===== src/rtl/alu_share_arbiter_pkg.sv =====
// Shared processor package: ALU opcode encoding and the arbiter response record.
package alu_share_arbiter_pkg;

  localparam logic [2:0] OpAdd = 3'd0;
  localparam logic [2:0] OpSub = 3'd1;
  localparam logic [2:0] OpAnd = 3'd2;
  localparam logic [2:0] OpOr  = 3'd3;
  localparam logic [2:0] OpXor = 3'd4;
  localparam logic [2:0] OpNot = 3'd5;
  localparam logic [2:0] OpShl = 3'd6;
  localparam logic [2:0] OpShr = 3'd7;

  typedef struct packed {
    logic       id;
    logic [7:0] result;
    logic       zero;
  } alu_rsp_t;

endpackage


===== src/rtl/alu_share_arbiter_alu.sv =====
// ALU8Bit: purely combinational 8-bit ALU; results wrap, no carry out.
module ALU8Bit
  import alu_share_arbiter_pkg::*;
(
  input  logic [2:0] opcode,
  input  logic [7:0] a,
  input  logic [7:0] b,
  output logic [7:0] result,
  output logic       zero
);

  always_comb begin
    result = 8'h00;
    case (opcode)
      OpAdd:   result = a + b;
      OpSub:   result = a - b;
      OpAnd:   result = a & b;
      OpOr:    result = a | b;
      OpXor:   result = a ^ b;
      OpNot:   result = ~a;
      OpShl:   result = a << b[2:0];
      OpShr:   result = a >> b[2:0];
      default: result = 8'h00;
    endcase
    zero = (result == 8'h00);
  end

endmodule


===== src/rtl/alu_share_arbiter.sv =====
// Two-requester round-robin arbiter sharing one ALU8Bit, with a single registered
// response slot and saturating per-requester accept counters.
module alu_share_arbiter
  import alu_share_arbiter_pkg::*;
#(
  parameter int unsigned PRIO_INIT = 0
) (
  input  logic        clk,
  input  logic        reset,
  input  logic        req0_valid,
  output logic        req0_ready,
  input  logic [2:0]  req0_opcode,
  input  logic [7:0]  req0_a,
  input  logic [7:0]  req0_b,
  input  logic        req1_valid,
  output logic        req1_ready,
  input  logic [2:0]  req1_opcode,
  input  logic [7:0]  req1_a,
  input  logic [7:0]  req1_b,
  output logic        rsp_valid,
  input  logic        rsp_ready,
  output logic        rsp_id,
  output logic [7:0]  rsp_result,
  output logic        rsp_zero,
  output logic [15:0] grant_cnt0,
  output logic [15:0] grant_cnt1
);

  localparam logic PrioInit = (PRIO_INIT != 0);

  // prio_q holds the index that wins the next contended cycle.
  logic        prio_q, prio_d;
  alu_rsp_t    rsp_q, rsp_d;
  logic        rsp_valid_q, rsp_valid_d;
  logic [15:0] cnt0_q, cnt0_d, cnt1_q, cnt1_d;

  logic       free, grant0, grant1, accept0, accept1, accept, sel;
  logic [2:0] alu_op;
  logic [7:0] alu_a, alu_b, alu_result;
  logic       alu_zero;

  always_comb begin
    free    = ~rsp_valid_q | rsp_ready;
    grant0  = req0_valid & (~req1_valid | ~prio_q);
    grant1  = req1_valid & (~req0_valid | prio_q);
    accept0 = grant0 & free & ~reset;
    accept1 = grant1 & free & ~reset;
    accept  = accept0 | accept1;
    sel     = grant1;
    alu_op  = sel ? req1_opcode : req0_opcode;
    alu_a   = sel ? req1_a : req0_a;
    alu_b   = sel ? req1_b : req0_b;
  end

  ALU8Bit u_alu (
    .opcode(alu_op),
    .a     (alu_a),
    .b     (alu_b),
    .result(alu_result),
    .zero  (alu_zero)
  );

  always_comb begin
    prio_d      = prio_q;
    rsp_d       = rsp_q;
    rsp_valid_d = rsp_valid_q;
    cnt0_d      = cnt0_q;
    cnt1_d      = cnt1_q;
    if (accept) begin
      prio_d       = ~sel;
      rsp_d.id     = sel;
      rsp_d.result = alu_result;
      rsp_d.zero   = alu_zero;
      rsp_valid_d  = 1'b1;
    end else if (rsp_ready) begin
      rsp_valid_d  = 1'b0;
    end
    if (accept0 && (cnt0_q != 16'hFFFF)) cnt0_d = cnt0_q + 16'd1;
    if (accept1 && (cnt1_q != 16'hFFFF)) cnt1_d = cnt1_q + 16'd1;
  end

  always_ff @(posedge clk or posedge reset) begin
    if (reset) begin
      prio_q      <= PrioInit;
      rsp_q       <= '0;
      rsp_valid_q <= 1'b0;
      cnt0_q      <= 16'h0000;
      cnt1_q      <= 16'h0000;
    end else begin
      prio_q      <= prio_d;
      rsp_q       <= rsp_d;
      rsp_valid_q <= rsp_valid_d;
      cnt0_q      <= cnt0_d;
      cnt1_q      <= cnt1_d;
    end
  end

  assign req0_ready = accept0;
  assign req1_ready = accept1;
  assign rsp_valid  = rsp_valid_q;
  assign rsp_id     = rsp_q.id;
  assign rsp_result = rsp_q.result;
  assign rsp_zero   = rsp_q.zero;
  assign grant_cnt0 = cnt0_q;
  assign grant_cnt1 = cnt1_q;

endmodule


===== config.mk =====
export PLATFORM = asap7
export DESIGN_NAME = alu_share_arbiter
export DESIGN_NICKNAME = d
export VERILOG_FILES = /design/src/rtl/alu_share_arbiter_pkg.sv /design/src/rtl/alu_share_arbiter_alu.sv /design/src/rtl/alu_share_arbiter.sv
export SDC_FILE = /design/constraint.sdc
export NUM_CORES = 1
export LEC_CHECK = 0
export BUFFER_PORTS_ARGS = -buffer_cell BUFx2_ASAP7_75t_R
export CAP_MARGIN = 30
export CORE_MARGIN = 1
export CORE_UTILIZATION = 35
export CORNER = BC
export CTS_CLUSTER_SIZE = 20
export DETAILED_ROUTE_END_ITERATION = 10
export SYNTH_ARGS = -nofsm -noshare
export SYNTH_HDL_FRONTEND = slang
export SYNTH_SLANG_ARGS = --single-unit
export TNS_END_PERCENT = 10

===== constraint.sdc =====
# times in ps, capacitances in fF
create_clock -name clk -period 540 [get_ports clk]
set_input_delay 27 -clock clk [delete_from_list [all_inputs] [get_ports clk]]
set_output_delay 27 -clock clk [all_outputs]
set_load 1 [all_outputs]

==> flow_results.xml, run 1 <==
<?xml version="1.0" encoding="UTF-8"?>
<metrics>
  <group name="run_status">
    <metric name="status" unit="">finished clean</metric>
  </group>
  <group name="timing">
    <metric name="final-hold-violation-count" unit="">0</metric>
    <metric name="timing.fmax" unit="MHz">2120</metric>
    <metric name="whs" unit="ps">1.09</metric>
    <metric name="finalSetupViolations" unit="">0</metric>
    <metric name="finalCritPeriodShare" unit="">0.872</metric>
    <metric name="min_tclk_post_route" unit="ps">471</metric>
    <metric name="timing_max_transition_violations_final" unit="">0</metric>
    <metric name="worst-slew-pin-transition" unit="ps">147</metric>
    <metric name="rsz_0062_raised_after_global_routing" unit="">no</metric>
    <metric name="totalNegativeSetupSlack" unit="ps">0</metric>
    <metric name="finClkSkew" unit="ps">3.00</metric>
    <metric name="worst_slew_margin_rel" unit="">0.541</metric>
  </group>
  <group name="placement">
    <metric name="dp.final_hpwl" unit="mm">1.30</metric>
    <metric name="globalplace.congestion" unit="">0.598</metric>
    <metric name="dpl-instance-area" unit="sq um">73.7</metric>
    <metric name="dpl.cell_count" unit="">739</metric>
    <metric name="numPortBuffers" unit="">87</metric>
  </group>
  <group name="logic_synthesis">
    <metric name="synth.ff_latch_count" unit="">44</metric>
    <metric name="synth_top_area_cell" unit="">DFFASRHQNx1_ASAP7_75t_R</metric>
    <metric name="netlist_top_cells_count" unit="">INVx1_ASAP7_75t_R, AND3x1_ASAP7_75t_R, DFFASRHQNx1_ASAP7_75t_R, AO21x1_ASAP7_75t_R, OR3x1_ASAP7_75t_R</metric>
    <metric name="yosys_warnings" unit="">1</metric>
    <metric name="synth.top_cell.area_share" unit="">0.259</metric>
    <metric name="synth_top_cells_by_area" unit="">DFFASRHQNx1_ASAP7_75t_R, XNOR2x2_ASAP7_75t_R, AND3x1_ASAP7_75t_R, AO21x1_ASAP7_75t_R, OR3x1_ASAP7_75t_R</metric>
    <metric name="yosysMostFrequentCell" unit="">INVx1_ASAP7_75t_R</metric>
    <metric name="synthesis.instances" unit="">533</metric>
    <metric name="netlist-cell-type-count" unit="">44</metric>
    <metric name="synth_seq_area_share" unit="">0.259</metric>
    <metric name="postSynth.asyncResetShare" unit="">1.00</metric>
    <metric name="syn_avg_cell_area" unit="sq um">0.121</metric>
    <metric name="synth_flop_cell" unit="">DFFASRHQNx1_ASAP7_75t_R</metric>
    <metric name="syn-cell-area" unit="sq um">64.5</metric>
  </group>
  <group name="clocking">
    <metric name="ctsHoldBuffers" unit="">1</metric>
    <metric name="numCtsBuffers" unit="">5</metric>
    <metric name="cts-htree-levels" unit="">2</metric>
    <metric name="tritoncts" unit="">built</metric>
    <metric name="cts_num_sinks" unit="">44</metric>
    <metric name="postCtsSetupBuffers" unit="">0</metric>
    <metric name="clk_root_buffer_cell" unit="">BUFx4_ASAP7_75t_R</metric>
    <metric name="cts.reportedPaths.clkPinSlew" unit="ps">19</metric>
    <metric name="clkLatencyLatePin" unit="ps">44</metric>
    <metric name="cts.path.max_buffers" unit="">2</metric>
    <metric name="cts_repair_resize_count" unit="">0</metric>
  </group>
  <group name="setup_path">
    <metric name="critical_path.n_buffers_inverters" unit="">1</metric>
    <metric name="worst_setup_path_endpoint" unit="">rsp_zero</metric>
    <metric name="crit_path_max_incr_delay" unit="ps">59</metric>
    <metric name="regToRegStartpoint" unit="">prio_q</metric>
    <metric name="required_time_of_the_worst_setup_path" unit="ps">571</metric>
    <metric name="worstPathArrival" unit="ps">502</metric>
    <metric name="critical-path-slowest-cell" unit="">DFFASRHQNx1_ASAP7_75t_R</metric>
    <metric name="levels_on_crit_path" unit="">15</metric>
    <metric name="timing.reg2reg.worst_path_depth" unit="">15</metric>
    <metric name="timing.critical_path.to_type" unit="">flop</metric>
    <metric name="worst-r2r-setup-slack" unit="ps">69</metric>
    <metric name="maximum_fanout_count_along_the_critical_path" unit="">30</metric>
    <metric name="cells_along_the_critical_path" unit="">NAND2x2 -&gt; AND3x1 -&gt; AO21x1 -&gt; AND2x2 -&gt; XNOR2x2 -&gt; FAx1 -&gt; FAx1 -&gt; INVx1 -&gt; AO221x1 -&gt; OA31x2 -&gt; AO22x1 -&gt; XNOR2x1 -&gt; OA211x2 -&gt; AND4x1 -&gt; AO32x2</metric>
    <metric name="crit_path_start_kind" unit="">flop</metric>
    <metric name="path_class" unit="">reg -&gt; reg</metric>
    <metric name="worst_reg2reg_endpoint" unit="">rsp_zero</metric>
    <metric name="path_delay_family" unit="">compound AO/OA/AOI/OAI gates</metric>
    <metric name="cpMostUsedCell" unit="">FAx1_ASAP7_75t_R</metric>
    <metric name="critical_path.startpoint" unit="">prio_q</metric>
  </group>
  <group name="finish">
    <metric name="final-instance-count-excl-fill" unit="">748</metric>
    <metric name="fill_cells" unit="">942</metric>
    <metric name="multi_input_comb_area" unit="sq um">42.7</metric>
    <metric name="num-nets-final" unit="">694</metric>
    <metric name="design_area" unit="sq um">74.5</metric>
    <metric name="regArea" unit="sq um">16.7</metric>
    <metric name="post_route_cells_drive_above_1_share" unit="">0.377</metric>
    <metric name="area_growth_syn_to_layout" unit="%">15.6</metric>
    <metric name="diodes" unit="">0</metric>
  </group>
  <group name="route">
    <metric name="route.final.wire_length" unit="mm">1.60</metric>
    <metric name="average_via_count_per_standard_cell" unit="">7.29</metric>
    <metric name="drc" unit="">0</metric>
    <metric name="m3_length" unit="um">731</metric>
    <metric name="firstDrtPassIters" unit="">4</metric>
    <metric name="drt-initial-drc-count" unit="">181</metric>
    <metric name="avgRoutedWirePerCell" unit="um">2.14</metric>
    <metric name="vias" unit="">5454</metric>
    <metric name="routedLengthm2" unit="um">644</metric>
    <metric name="routed_wl_m4" unit="um">175</metric>
    <metric name="postRouteAntennaNets" unit="">0</metric>
  </group>
  <group name="global_routing">
    <metric name="global_route.overflow_total" unit="">0</metric>
    <metric name="grt_pass1_wl" unit="mm">2.51</metric>
    <metric name="grt_start_max_net_pins" unit="">46</metric>
    <metric name="vias_in_the_first_global_route" unit="">4898</metric>
    <metric name="grt.total_usage" unit="">0.0787</metric>
  </group>
  <group name="worst_hold_path">
    <metric name="holdCritPathClass" unit="">in -&gt; reg</metric>
  </group>
  <group name="power_and_ir_drop">
    <metric name="cellPowerDensity" unit="nW/um^2">7800</metric>
    <metric name="internal-power" unit="mW">0.342</metric>
    <metric name="combinationalPowerShare" unit="">0.579</metric>
    <metric name="totalPowerFinal" unit="mW">0.581</metric>
    <metric name="max-vdd-ir-drop" unit="mV">1.52</metric>
    <metric name="total_switching_power" unit="mW">0.239</metric>
    <metric name="switching_share" unit="">0.411</metric>
    <metric name="power_frac_seq" unit="">0.299</metric>
    <metric name="power.share.clock" unit="">0.122</metric>
    <metric name="power.static_leakage" unit="nW">44.7</metric>
  </group>
  <group name="floorplan">
    <metric name="die-width" unit="um">15.6</metric>
    <metric name="std_cell_rows" unit="">49</metric>
    <metric name="initial_utilization" unit="">0.361</metric>
    <metric name="design.die.area" unit="sq um">242</metric>
    <metric name="core_region_area" unit="sq um">179</metric>
    <metric name="floorplan.io_pins" unit="">88</metric>
    <metric name="die_y" unit="um">15.6</metric>
  </group>
  <group name="job">
    <metric name="cap_violations" unit="">0</metric>
  </group>
</metrics>
==> area by class of cell <==
cell class | instances | share of cell area
sequential | 44 | 0.224
clock buffer | 5 | 0.00685
inverter | 67 | 0.0399
multi-input combinational | 397 | 0.573
clock inverter | 3 | 0.00352
tie | 44 | 0.0258
tap | 98 | 0.0383
timing repair buffer | 90 | 0.0884
==> worst min-delay path, stage by stage <==
cell,delay (ps)
BUFx2_ASAP7_75t_R,10
BUFx2_ASAP7_75t_R,13
OAI21x1_ASAP7_75t_R,7
==> layout by cell type (no fill, tap or decap), types with 2 or more instances in the layout <==
cell type	n
AO221x1_ASAP7_75t_R	6
NOR3x1_ASAP7_75t_R	2
AOI21x1_ASAP7_75t_R	20
INVx1_ASAP7_75t_R	64
OR4x1_ASAP7_75t_R	11
AOI211x1_ASAP7_75t_R	4
OA31x2_ASAP7_75t_R	2
AO22x1_ASAP7_75t_R	5
BUFx3_ASAP7_75t_R	2
AND2x4_ASAP7_75t_R	2
INVx2_ASAP7_75t_R	3
AOI22x1_ASAP7_75t_R	3
XNOR2x2_ASAP7_75t_R	31
FAx1_ASAP7_75t_R	2
OR5x1_ASAP7_75t_R	5
OAI21x1_ASAP7_75t_R	16
BUFx4_ASAP7_75t_R	5
OR2x2_ASAP7_75t_R	24
BUFx2_ASAP7_75t_R	88
AO21x1_ASAP7_75t_R	43
OA211x2_ASAP7_75t_R	18
MAJx2_ASAP7_75t_R	4
AO21x2_ASAP7_75t_R	2
DFFASRHQNx1_ASAP7_75t_R	44
OA21x2_ASAP7_75t_R	24
AND3x1_ASAP7_75t_R	44
NOR2x1_ASAP7_75t_R	6
OR3x1_ASAP7_75t_R	34
AND2x2_ASAP7_75t_R	31
XNOR2x1_ASAP7_75t_R	4
NAND2x1_ASAP7_75t_R	30
TIEHIx1_ASAP7_75t_R	44
AND5x1_ASAP7_75t_R	3
AND4x1_ASAP7_75t_R	10
OAI22x1_ASAP7_75t_R	2
==> cells by family (layout without fill, tap and decap cells) <==
logic type                 count (synthesis)  after routing  synth area share
AOI/OAI and AO/OA                        151            151             0.266
buffers and inverters                     91            165            0.0778
DFF                                       44             44             0.259
xor gates and xnor gates                  36             36            0.0905
and+or+nand+nor                          204            204             0.291
adders and majority gates                  6              6            0.0145
other                                      1             44          0.000679
==> sequential cells by signal, summed over array words and instances, names as in the netlist <==
register / cells
rsp_zero: 1
prio_q: 1
rsp_valid: 1
rsp_result: 8
grant_cnt0: 16
rsp_id: 1
grant_cnt1: 16
==> per-layer routing <==
| layer | part of all wire | vias up | GRT usage |
|---|---|---|---|
| M7 | 0 | - | 0 |
| M6 | 0 | 0 | 0 |
| M5 | 0.030 | 0 | 0.0190 |
| M4 | 0.11 | 45 | 0.0238 |
| M3 | 0.46 | 370 | 0.146 |
| M2 | 0.40 | 2995 | 0.196 |
| M1 | - | 2044 | - |
==> how the worst min path moves through the flow <==
stage	from	to	slack (ps)	depth (start not counted)
2_1_floorplan	rsp_ready	rsp_valid	23	1
3_3_place_gp	rsp_ready	rsp_valid	36	2
3_5_place_dp	rsp_ready	rsp_valid	37	2
4_1_cts	rsp_ready	rsp_valid	1	3
5_1_grt	rsp_ready	rsp_valid	0.4	3
6_report	rsp_ready	rsp_valid	1	3
==> power by group through the flow <==
stage / clock [mW] / sequential (mW) / combinational, mW
6_report: 0.0707 / 0.174 / 0.337
5_1_grt: 0.0760 / 0.176 / 0.352
4_1_cts: 0.0723 / 0.174 / 0.338
3_5_place_dp: 0 / 0.177 / 0.337
3_3_place_gp: 0 / 0.177 / 0.335
2_1_floorplan: 0 / 0.174 / 0.274
==> stage by stage <==
step / utilization / worst slack (ps)
finish: 0.417 / 69.0
global route: 0.417 / 62.2
CTS: 0.417 / 78.8
detailed placement: 0.412 / 80.8
global placement: 0.412 / 86.1
floorplan: - / 113
Note: power is estimated with default switching activity, not from simulation.
==> run 2, diff against run 1 <==
==> constraint.sdc (replaced) <==
# times in ps, capacitances in fF
create_clock -name clk -period 420 [get_ports clk]
set_input_delay 21 -clock clk [delete_from_list [all_inputs] [get_ports clk]]
set_output_delay 21 -clock clk [all_outputs]
set_load 1 [all_outputs]
==> run 2 against run 1 <==
Combinational power grew 31%. Clock power grew 38%. Critical path depth grew 1. Global-route usage grew 0.41 points. Die area is the same. Clock skew grew 0.24 ps. Critical path type unchanged. Critical endpoint unchanged. Largest cell class unchanged.
==> flow_results.xml, run 2 (synthesized netlist as in run 1, its figures left out) <==
<?xml version="1.0" encoding="UTF-8"?>
<metrics>
  <group name="run_status">
    <metric name="status" unit="">finished clean</metric>
  </group>
  <group name="global_routing">
    <metric name="global_route.overflow_total" unit="">0</metric>
    <metric name="grt_pass1_wl" unit="mm">2.61</metric>
    <metric name="grt_start_max_net_pins" unit="">45</metric>
    <metric name="grt.total_usage" unit="">0.0828</metric>
    <metric name="vias_in_the_first_global_route" unit="">5009</metric>
  </group>
  <group name="route">
    <metric name="avgRoutedWirePerCell" unit="um">2.21</metric>
    <metric name="m3_length" unit="um">840</metric>
    <metric name="postRouteAntennaNets" unit="">0</metric>
    <metric name="routedLengthm2" unit="um">618</metric>
    <metric name="routed_wl_m4" unit="um">151</metric>
    <metric name="drc" unit="">0</metric>
    <metric name="vias" unit="">5560</metric>
    <metric name="firstDrtPassIters" unit="">4</metric>
    <metric name="drt-initial-drc-count" unit="">153</metric>
    <metric name="route.final.wire_length" unit="mm">1.67</metric>
    <metric name="average_via_count_per_standard_cell" unit="">7.34</metric>
  </group>
  <group name="clocking">
    <metric name="cts.reportedPaths.clkPinSlew" unit="ps">20</metric>
    <metric name="cts-htree-levels" unit="">2</metric>
    <metric name="cts_repair_resize_count" unit="">0</metric>
    <metric name="cts_num_sinks" unit="">44</metric>
    <metric name="tritoncts" unit="">built</metric>
    <metric name="clkLatencyLatePin" unit="ps">43</metric>
    <metric name="numCtsBuffers" unit="">5</metric>
    <metric name="clk_root_buffer_cell" unit="">BUFx4_ASAP7_75t_R</metric>
    <metric name="cts.path.max_buffers" unit="">2</metric>
  </group>
  <group name="finish">
    <metric name="post-route-util" unit="">0.423</metric>
    <metric name="mostFrequentLayoutCells" unit="">BUFx2_ASAP7_75t_R, INVx1_ASAP7_75t_R, AND3x1_ASAP7_75t_R, DFFASRHQNx1_ASAP7_75t_R, TIEHIx1_ASAP7_75t_R</metric>
    <metric name="area_growth_syn_to_layout" unit="%">17.1</metric>
    <metric name="regArea" unit="sq um">16.7</metric>
    <metric name="post_route_cells_drive_above_1_share" unit="">0.386</metric>
    <metric name="diodes" unit="">0</metric>
    <metric name="design_area" unit="sq um">75.5</metric>
    <metric name="layout.cells.most_common" unit="">BUFx2_ASAP7_75t_R</metric>
    <metric name="num-nets-final" unit="">704</metric>
    <metric name="multi_input_comb_area" unit="sq um">42.7</metric>
    <metric name="fill_cells" unit="">951</metric>
    <metric name="final-instance-count-excl-fill" unit="">758</metric>
  </group>
  <group name="setup_path">
    <metric name="critical-path-slowest-cell" unit="">DFFASRHQNx1_ASAP7_75t_R</metric>
    <metric name="path_delay_family" unit="">compound AO/OA/AOI/OAI gates</metric>
    <metric name="maximum_fanout_count_along_the_critical_path" unit="">7</metric>
    <metric name="crit_path_start_kind" unit="">flop</metric>
    <metric name="path_class" unit="">reg -&gt; reg</metric>
    <metric name="cpMostUsedCell" unit="">FAx1_ASAP7_75t_R</metric>
    <metric name="timing.critical_path.to_type" unit="">flop</metric>
    <metric name="cells_along_the_critical_path" unit="">BUFx3 -&gt; NAND2x2 -&gt; AND3x1 -&gt; AO21x1 -&gt; AND2x2 -&gt; XNOR2x2 -&gt; FAx1 -&gt; FAx1 -&gt; INVx1 -&gt; AO221x1 -&gt; OA31x2 -&gt; AO22x1 -&gt; XNOR2x1 -&gt; OA211x2 -&gt; AND4x1 -&gt; AO32x2</metric>
    <metric name="crit_path_max_incr_delay" unit="ps">54</metric>
    <metric name="worstPathArrival" unit="ps">437</metric>
    <metric name="required_time_of_the_worst_setup_path" unit="ps">450</metric>
    <metric name="critical_path.n_buffers_inverters" unit="">2</metric>
  </group>
  <group name="placement">
    <metric name="dpl.cell_count" unit="">747</metric>
    <metric name="dp.final_hpwl" unit="mm">1.36</metric>
    <metric name="dpl-instance-area" unit="sq um">74.4</metric>
    <metric name="numPortBuffers" unit="">87</metric>
    <metric name="globalplace.congestion" unit="">0.593</metric>
  </group>
  <group name="timing">
    <metric name="finalCritPeriodShare" unit="">0.969</metric>
    <metric name="rsz_0062_raised_after_global_routing" unit="">no</metric>
    <metric name="min_tclk_post_route" unit="ps">407</metric>
    <metric name="timing_max_transition_violations_final" unit="">0</metric>
    <metric name="worst-slew-pin-transition" unit="ps">99.3</metric>
    <metric name="totalNegativeSetupSlack" unit="ps">0</metric>
    <metric name="finalSetupViolations" unit="">0</metric>
    <metric name="timing.fmax" unit="MHz">2460</metric>
    <metric name="finClkSkew" unit="ps">3.24</metric>
    <metric name="worst_slew_margin_rel" unit="">0.690</metric>
    <metric name="final-hold-violation-count" unit="">0</metric>
    <metric name="whs" unit="ps">7.44</metric>
  </group>
  <group name="power_and_ir_drop">
    <metric name="max-vdd-ir-drop" unit="mV">2.56</metric>
    <metric name="cellPowerDensity" unit="nW/um^2">10100</metric>
    <metric name="power.static_leakage" unit="nW">45.5</metric>
  </group>
  <group name="floorplan">
    <metric name="initial_utilization" unit="">0.361</metric>
    <metric name="die_y" unit="um">15.6</metric>
    <metric name="design.die.area" unit="sq um">242</metric>
    <metric name="core_region_area" unit="sq um">179</metric>
    <metric name="std_cell_rows" unit="">49</metric>
    <metric name="die-width" unit="um">15.6</metric>
    <metric name="floorplan.io_pins" unit="">88</metric>
  </group>
  <group name="job">
    <metric name="cap_violations" unit="">0</metric>
  </group>
  <group name="worst_hold_path">
    <metric name="holdCritPathClass" unit="">in -&gt; reg</metric>
  </group>
</metrics>
==> run 2: cell count changes in the layout (fill, tap and decap cells not counted) <==
cell,previous run,this run
INVx3_ASAP7_75t_R,1,0
INVx5_ASAP7_75t_R,1,0
BUFx3_ASAP7_75t_R,2,11
INVx4_ASAP7_75t_R,1,2
BUFx8_ASAP7_75t_R,0,1
BUFx2_ASAP7_75t_R,88,89
==> run 2: area by class of cell <==
type | count | area share
clock buffers | 6 | 0.00908
clock inverters | 2 | 0.00232
inverters | 67 | 0.0394
multi-input cells | 397 | 0.566
flip-flops and latches | 44 | 0.221
well taps | 98 | 0.0379
tie cells | 44 | 0.0255
repair buffers | 100 | 0.0987
==> run 2: power by group <==
part	total [mW]	switching (mW)	internal (mW)	leakage (nW)
combinational	0.442	0.218	0.224	39.8
clock	0.0973	0.0549	0.0423	0.663
sequential	0.222	0.0337	0.188	5.07
==> run 2: path summary, 6_finish.rpt <==
path | slack, ps | from | end | cells after the start
setup / recovery | 13 | prio_q | rsp_zero | 16
hold / removal | 7 | rsp_ready | rsp_valid | 4
setup reg to reg | 13 | prio_q | rsp_zero | 16
hold reg to reg | 39 | rsp_result[7] | rsp_result[7] | 1
max in group asynchronous | 387 | reset | rsp_result[2] | 3
min in group asynchronous | 8 | reset | grant_cnt1[0] | 3
==> run 2: through the flow <==
step / setup slack [ps] / power [mW]
finish: 12.9 / 0.761
detailed placement: 12.1 / 0.665
floorplan: 2.27 / 0.576
global placement: 15.2 / 0.662
CTS: 7.33 / 0.762
global route: 1.24 / 0.790
==> run 2: worst reg2reg max path: stages, from the launching register on <==
cell,delay [ps]
DFFASRHQNx1_ASAP7_75t_R,54
BUFx3_ASAP7_75t_R,22
NAND2x2_ASAP7_75t_R,14
AND3x1_ASAP7_75t_R,25
AO21x1_ASAP7_75t_R,16
AND2x2_ASAP7_75t_R,16
XNOR2x2_ASAP7_75t_R,26
FAx1_ASAP7_75t_R,27
FAx1_ASAP7_75t_R,26
INVx1_ASAP7_75t_R,17
AO221x1_ASAP7_75t_R,25
OA31x2_ASAP7_75t_R,20
AO22x1_ASAP7_75t_R,22
XNOR2x1_ASAP7_75t_R,19
OA211x2_ASAP7_75t_R,22
AND4x1_ASAP7_75t_R,22
AO32x2_ASAP7_75t_R,20
==> run 2: repair_timing <==
item	4_1_cts	5_1_grt
hold buffers	2	0
setup buffers	0	1
hold endpoints to repair	1	0
endpoints found under the setup margin	0	1
==> run 2: metal layers <==
layer  global-route usage  part of all wire
M7                      0                 0
M3                  0.172              0.50
M5                 0.0227             0.036
M4                 0.0160             0.090
M2                  0.189              0.37
M6                      0                 0
==> run 3, diff against run 2 <==
--- a/config.mk
+++ b/config.mk
@@ -10,8 +10,10 @@
 export CORE_MARGIN = 1
 export CORE_UTILIZATION = 35
 export CORNER = BC
+export CTS_CLUSTER_DIAMETER = 30
 export CTS_CLUSTER_SIZE = 20
 export DETAILED_ROUTE_END_ITERATION = 10
+export PLACE_DENSITY = 0.67
 export SYNTH_ARGS = -nofsm -noshare
 export SYNTH_HDL_FRONTEND = slang
 export SYNTH_SLANG_ARGS = --single-unit
==> run 3 against run 2 <==
Wire length down 1.4%. Largest cell class unchanged. Maximum frequency up 0.32%. Total power increased by 2.6%. Clock skew grew 0.19 ps. First-iteration DRC count rose by 24%. Sequential cell count unchanged.
==> flow_results.xml, run 3 (synthesized netlist as in run 1, its figures left out) <==
<?xml version="1.0" encoding="UTF-8"?>
<metrics>
  <group name="run_status">
    <metric name="status" unit="">finished clean</metric>
  </group>
  <group name="clocking">
    <metric name="numCtsBuffers" unit="">5</metric>
    <metric name="postCtsSetupBuffers" unit="">0</metric>
    <metric name="clkLatencyLatePin" unit="ps">44</metric>
    <metric name="clk_root_buffer_cell" unit="">BUFx4_ASAP7_75t_R</metric>
    <metric name="cts_num_sinks" unit="">44</metric>
    <metric name="cts.path.max_buffers" unit="">2</metric>
    <metric name="cts-htree-levels" unit="">2</metric>
    <metric name="cts.reportedPaths.clkPinSlew" unit="ps">20</metric>
    <metric name="tritoncts" unit="">built</metric>
  </group>
  <group name="floorplan">
    <metric name="die-width" unit="um">15.6</metric>
    <metric name="std_cell_rows" unit="">49</metric>
    <metric name="initial_utilization" unit="">0.361</metric>
    <metric name="floorplan.io_pins" unit="">88</metric>
    <metric name="core_region_area" unit="sq um">179</metric>
    <metric name="design.die.area" unit="sq um">242</metric>
    <metric name="die_y" unit="um">15.6</metric>
  </group>
  <group name="timing">
    <metric name="finClkSkew" unit="ps">3.43</metric>
    <metric name="totalNegativeSetupSlack" unit="ps">0</metric>
    <metric name="timing.fmax" unit="MHz">2460</metric>
    <metric name="rsz_0062_raised_after_global_routing" unit="">no</metric>
    <metric name="worst_slew_margin_rel" unit="">0.657</metric>
    <metric name="finalSetupViolations" unit="">0</metric>
    <metric name="worst-slew-pin-transition" unit="ps">110</metric>
    <metric name="min_tclk_post_route" unit="ps">406</metric>
    <metric name="whs" unit="ps">6.41</metric>
    <metric name="final.setup.worst_slack" unit="ps">14.1</metric>
    <metric name="final-hold-violation-count" unit="">0</metric>
    <metric name="timing_max_transition_violations_final" unit="">0</metric>
    <metric name="finalCritPeriodShare" unit="">0.966</metric>
  </group>
  <group name="setup_path">
    <metric name="worst_reg2reg_endpoint" unit="">rsp_zero</metric>
    <metric name="worst_setup_path_endpoint" unit="">rsp_zero</metric>
    <metric name="cpMostUsedCell" unit="">AND2x2_ASAP7_75t_R</metric>
    <metric name="path_class" unit="">reg -&gt; reg</metric>
    <metric name="timing.critical_path.to_type" unit="">flop</metric>
    <metric name="critical-path-slowest-cell" unit="">DFFASRHQNx1_ASAP7_75t_R</metric>
    <metric name="maximum_fanout_count_along_the_critical_path" unit="">5</metric>
    <metric name="worstPathArrival" unit="ps">436</metric>
    <metric name="required_time_of_the_worst_setup_path" unit="ps">450</metric>
    <metric name="regToRegStartpoint" unit="">prio_q</metric>
    <metric name="worst-r2r-setup-slack" unit="ps">14</metric>
    <metric name="cells_along_the_critical_path" unit="">AND2x2 -&gt; OR5x1 -&gt; AND2x2 -&gt; AND2x2 -&gt; XNOR2x2 -&gt; FAx1 -&gt; FAx1 -&gt; INVx1 -&gt; AO221x1 -&gt; OA31x2 -&gt; AO22x1 -&gt; XNOR2x1 -&gt; OA211x2 -&gt; AND4x1 -&gt; AO32x2</metric>
    <metric name="crit_path_max_incr_delay" unit="ps">53</metric>
    <metric name="critical_path.startpoint" unit="">prio_q</metric>
    <metric name="crit_path_start_kind" unit="">flop</metric>
    <metric name="timing.reg2reg.worst_path_depth" unit="">15</metric>
  </group>
  <group name="power_and_ir_drop">
    <metric name="cellPowerDensity" unit="nW/um^2">10300</metric>
    <metric name="internal-power" unit="mW">0.475</metric>
    <metric name="power.share.clock" unit="">0.150</metric>
    <metric name="max-vdd-ir-drop" unit="mV">2.74</metric>
    <metric name="totalPowerFinal" unit="mW">0.781</metric>
    <metric name="total_switching_power" unit="mW">0.306</metric>
    <metric name="combinationalPowerShare" unit="">0.565</metric>
    <metric name="power.static_leakage" unit="nW">45.8</metric>
    <metric name="switching_share" unit="">0.392</metric>
    <metric name="power_frac_seq" unit="">0.285</metric>
  </group>
  <group name="placement">
    <metric name="globalplace.congestion" unit="">0.590</metric>
    <metric name="preCtsSetupSlack" unit="ps">22.0</metric>
    <metric name="dpl.cell_count" unit="">748</metric>
    <metric name="numPortBuffers" unit="">87</metric>
    <metric name="dpl-instance-area" unit="sq um">74.5</metric>
    <metric name="dp.final_hpwl" unit="mm">1.34</metric>
  </group>
  <group name="route">
    <metric name="vias" unit="">5433</metric>
    <metric name="drc" unit="">0</metric>
    <metric name="average_via_count_per_standard_cell" unit="">7.17</metric>
    <metric name="route.final.wire_length" unit="mm">1.65</metric>
    <metric name="drt-initial-drc-count" unit="">190</metric>
    <metric name="avgRoutedWirePerCell" unit="um">2.17</metric>
    <metric name="postRouteAntennaNets" unit="">0</metric>
    <metric name="firstDrtPassIters" unit="">4</metric>
  </group>
  <group name="finish">
    <metric name="design_area" unit="sq um">75.7</metric>
    <metric name="fill_cells" unit="">931</metric>
    <metric name="area_growth_syn_to_layout" unit="%">17.4</metric>
    <metric name="final-instance-count-excl-fill" unit="">758</metric>
    <metric name="post-route-util" unit="">0.424</metric>
    <metric name="layout.cells.most_common" unit="">BUFx2_ASAP7_75t_R</metric>
    <metric name="post_route_cells_drive_above_1_share" unit="">0.386</metric>
    <metric name="num-nets-final" unit="">704</metric>
    <metric name="mostFrequentLayoutCells" unit="">BUFx2_ASAP7_75t_R, INVx1_ASAP7_75t_R, AND3x1_ASAP7_75t_R, DFFASRHQNx1_ASAP7_75t_R, TIEHIx1_ASAP7_75t_R</metric>
    <metric name="diodes" unit="">0</metric>
  </group>
  <group name="global_routing">
    <metric name="grt.total_usage" unit="">0.0811</metric>
    <metric name="grt_start_max_net_pins" unit="">45</metric>
    <metric name="vias_in_the_first_global_route" unit="">5018</metric>
    <metric name="global_route.overflow_total" unit="">0</metric>
    <metric name="grt_pass1_wl" unit="mm">2.56</metric>
  </group>
  <group name="job">
    <metric name="cap_violations" unit="">0</metric>
  </group>
  <group name="worst_hold_path">
    <metric name="holdCritPathClass" unit="">in -&gt; reg</metric>
  </group>
</metrics>
[run 3: cell count changes in the layout (fill, tap and decap cells not counted)]
cell / change
INVx5_ASAP7_75t_R: +1
BUFx8_ASAP7_75t_R: -1
INVx4_ASAP7_75t_R: -2
BUFx12_ASAP7_75t_R: +2
[run 3: power by group through the flow]
| stage | logic (mW) | clock network [mW] | registers, mW |
|---|---|---|---|
| floorplan | 0.353 | 0 | 0.223 |
| global placement | 0.436 | 0 | 0.226 |
| detailed placement | 0.440 | 0 | 0.227 |
| CTS | 0.441 | 0.119 | 0.223 |
| global route | 0.461 | 0.123 | 0.226 |
| finish | 0.441 | 0.117 | 0.223 |
[run 3: critical path: cells and delay by family (launching register included)]
kind | cells | cell delay [ps]
AO/OA/AOI/OAI | 5 | 110
XOR/XNOR | 2 | 39
adder cells (fa/ha/maj) | 2 | 54
buffers and inverters | 1 | 17
flip-flops | 1 | 53
AND/OR/NAND/NOR | 5 | 117
[run 3: cell type report]
cell class / count / area (sq um) / area share
repair buffers: 100 / 7.45 / 0.0984
clock buffers: 7 / 0.977 / 0.0129
well taps: 98 / 2.86 / 0.0378
flip-flops and latches: 44 / 16.7 / 0.220
tie cells: 44 / 1.92 / 0.0254
inverters: 67 / 2.97 / 0.0393
clock inverters: 1 / 0.102 / 0.00135
multi-input cells: 397 / 42.7 / 0.564
[run 3: what timing repair did]
action | 4_1_cts | 5_1_grt
resized for setup | 0 | 0
endpoints found under the hold margin | 1 | 0
hold buffers | 2 | 0
[run 3: how the worst min path moves through the flow]
stage / from / end / slack (ps) / cells after the start
after floorplan: rsp_ready / rsp_valid / 17 / 1
after global placement: rsp_ready / rsp_valid / 31 / 2
after detailed placement: rsp_ready / rsp_valid / 31 / 2
after CTS: rsp_ready / rsp_valid / 6 / 4
after global routing: rsp_ready / rsp_valid / 6 / 4
final: rsp_ready / rsp_valid / 6 / 4
[run 3: layer usage]
| layer | global-route usage | wire length, um |
|---|---|---|
| M5 | 0.0286 | 72 |
| M6 | 0 | 0 |
| M7 | 0 | 0 |
| M4 | 0.0152 | 163 |
| M2 | 0.185 | 605 |
| M3 | 0.165 | 807 |
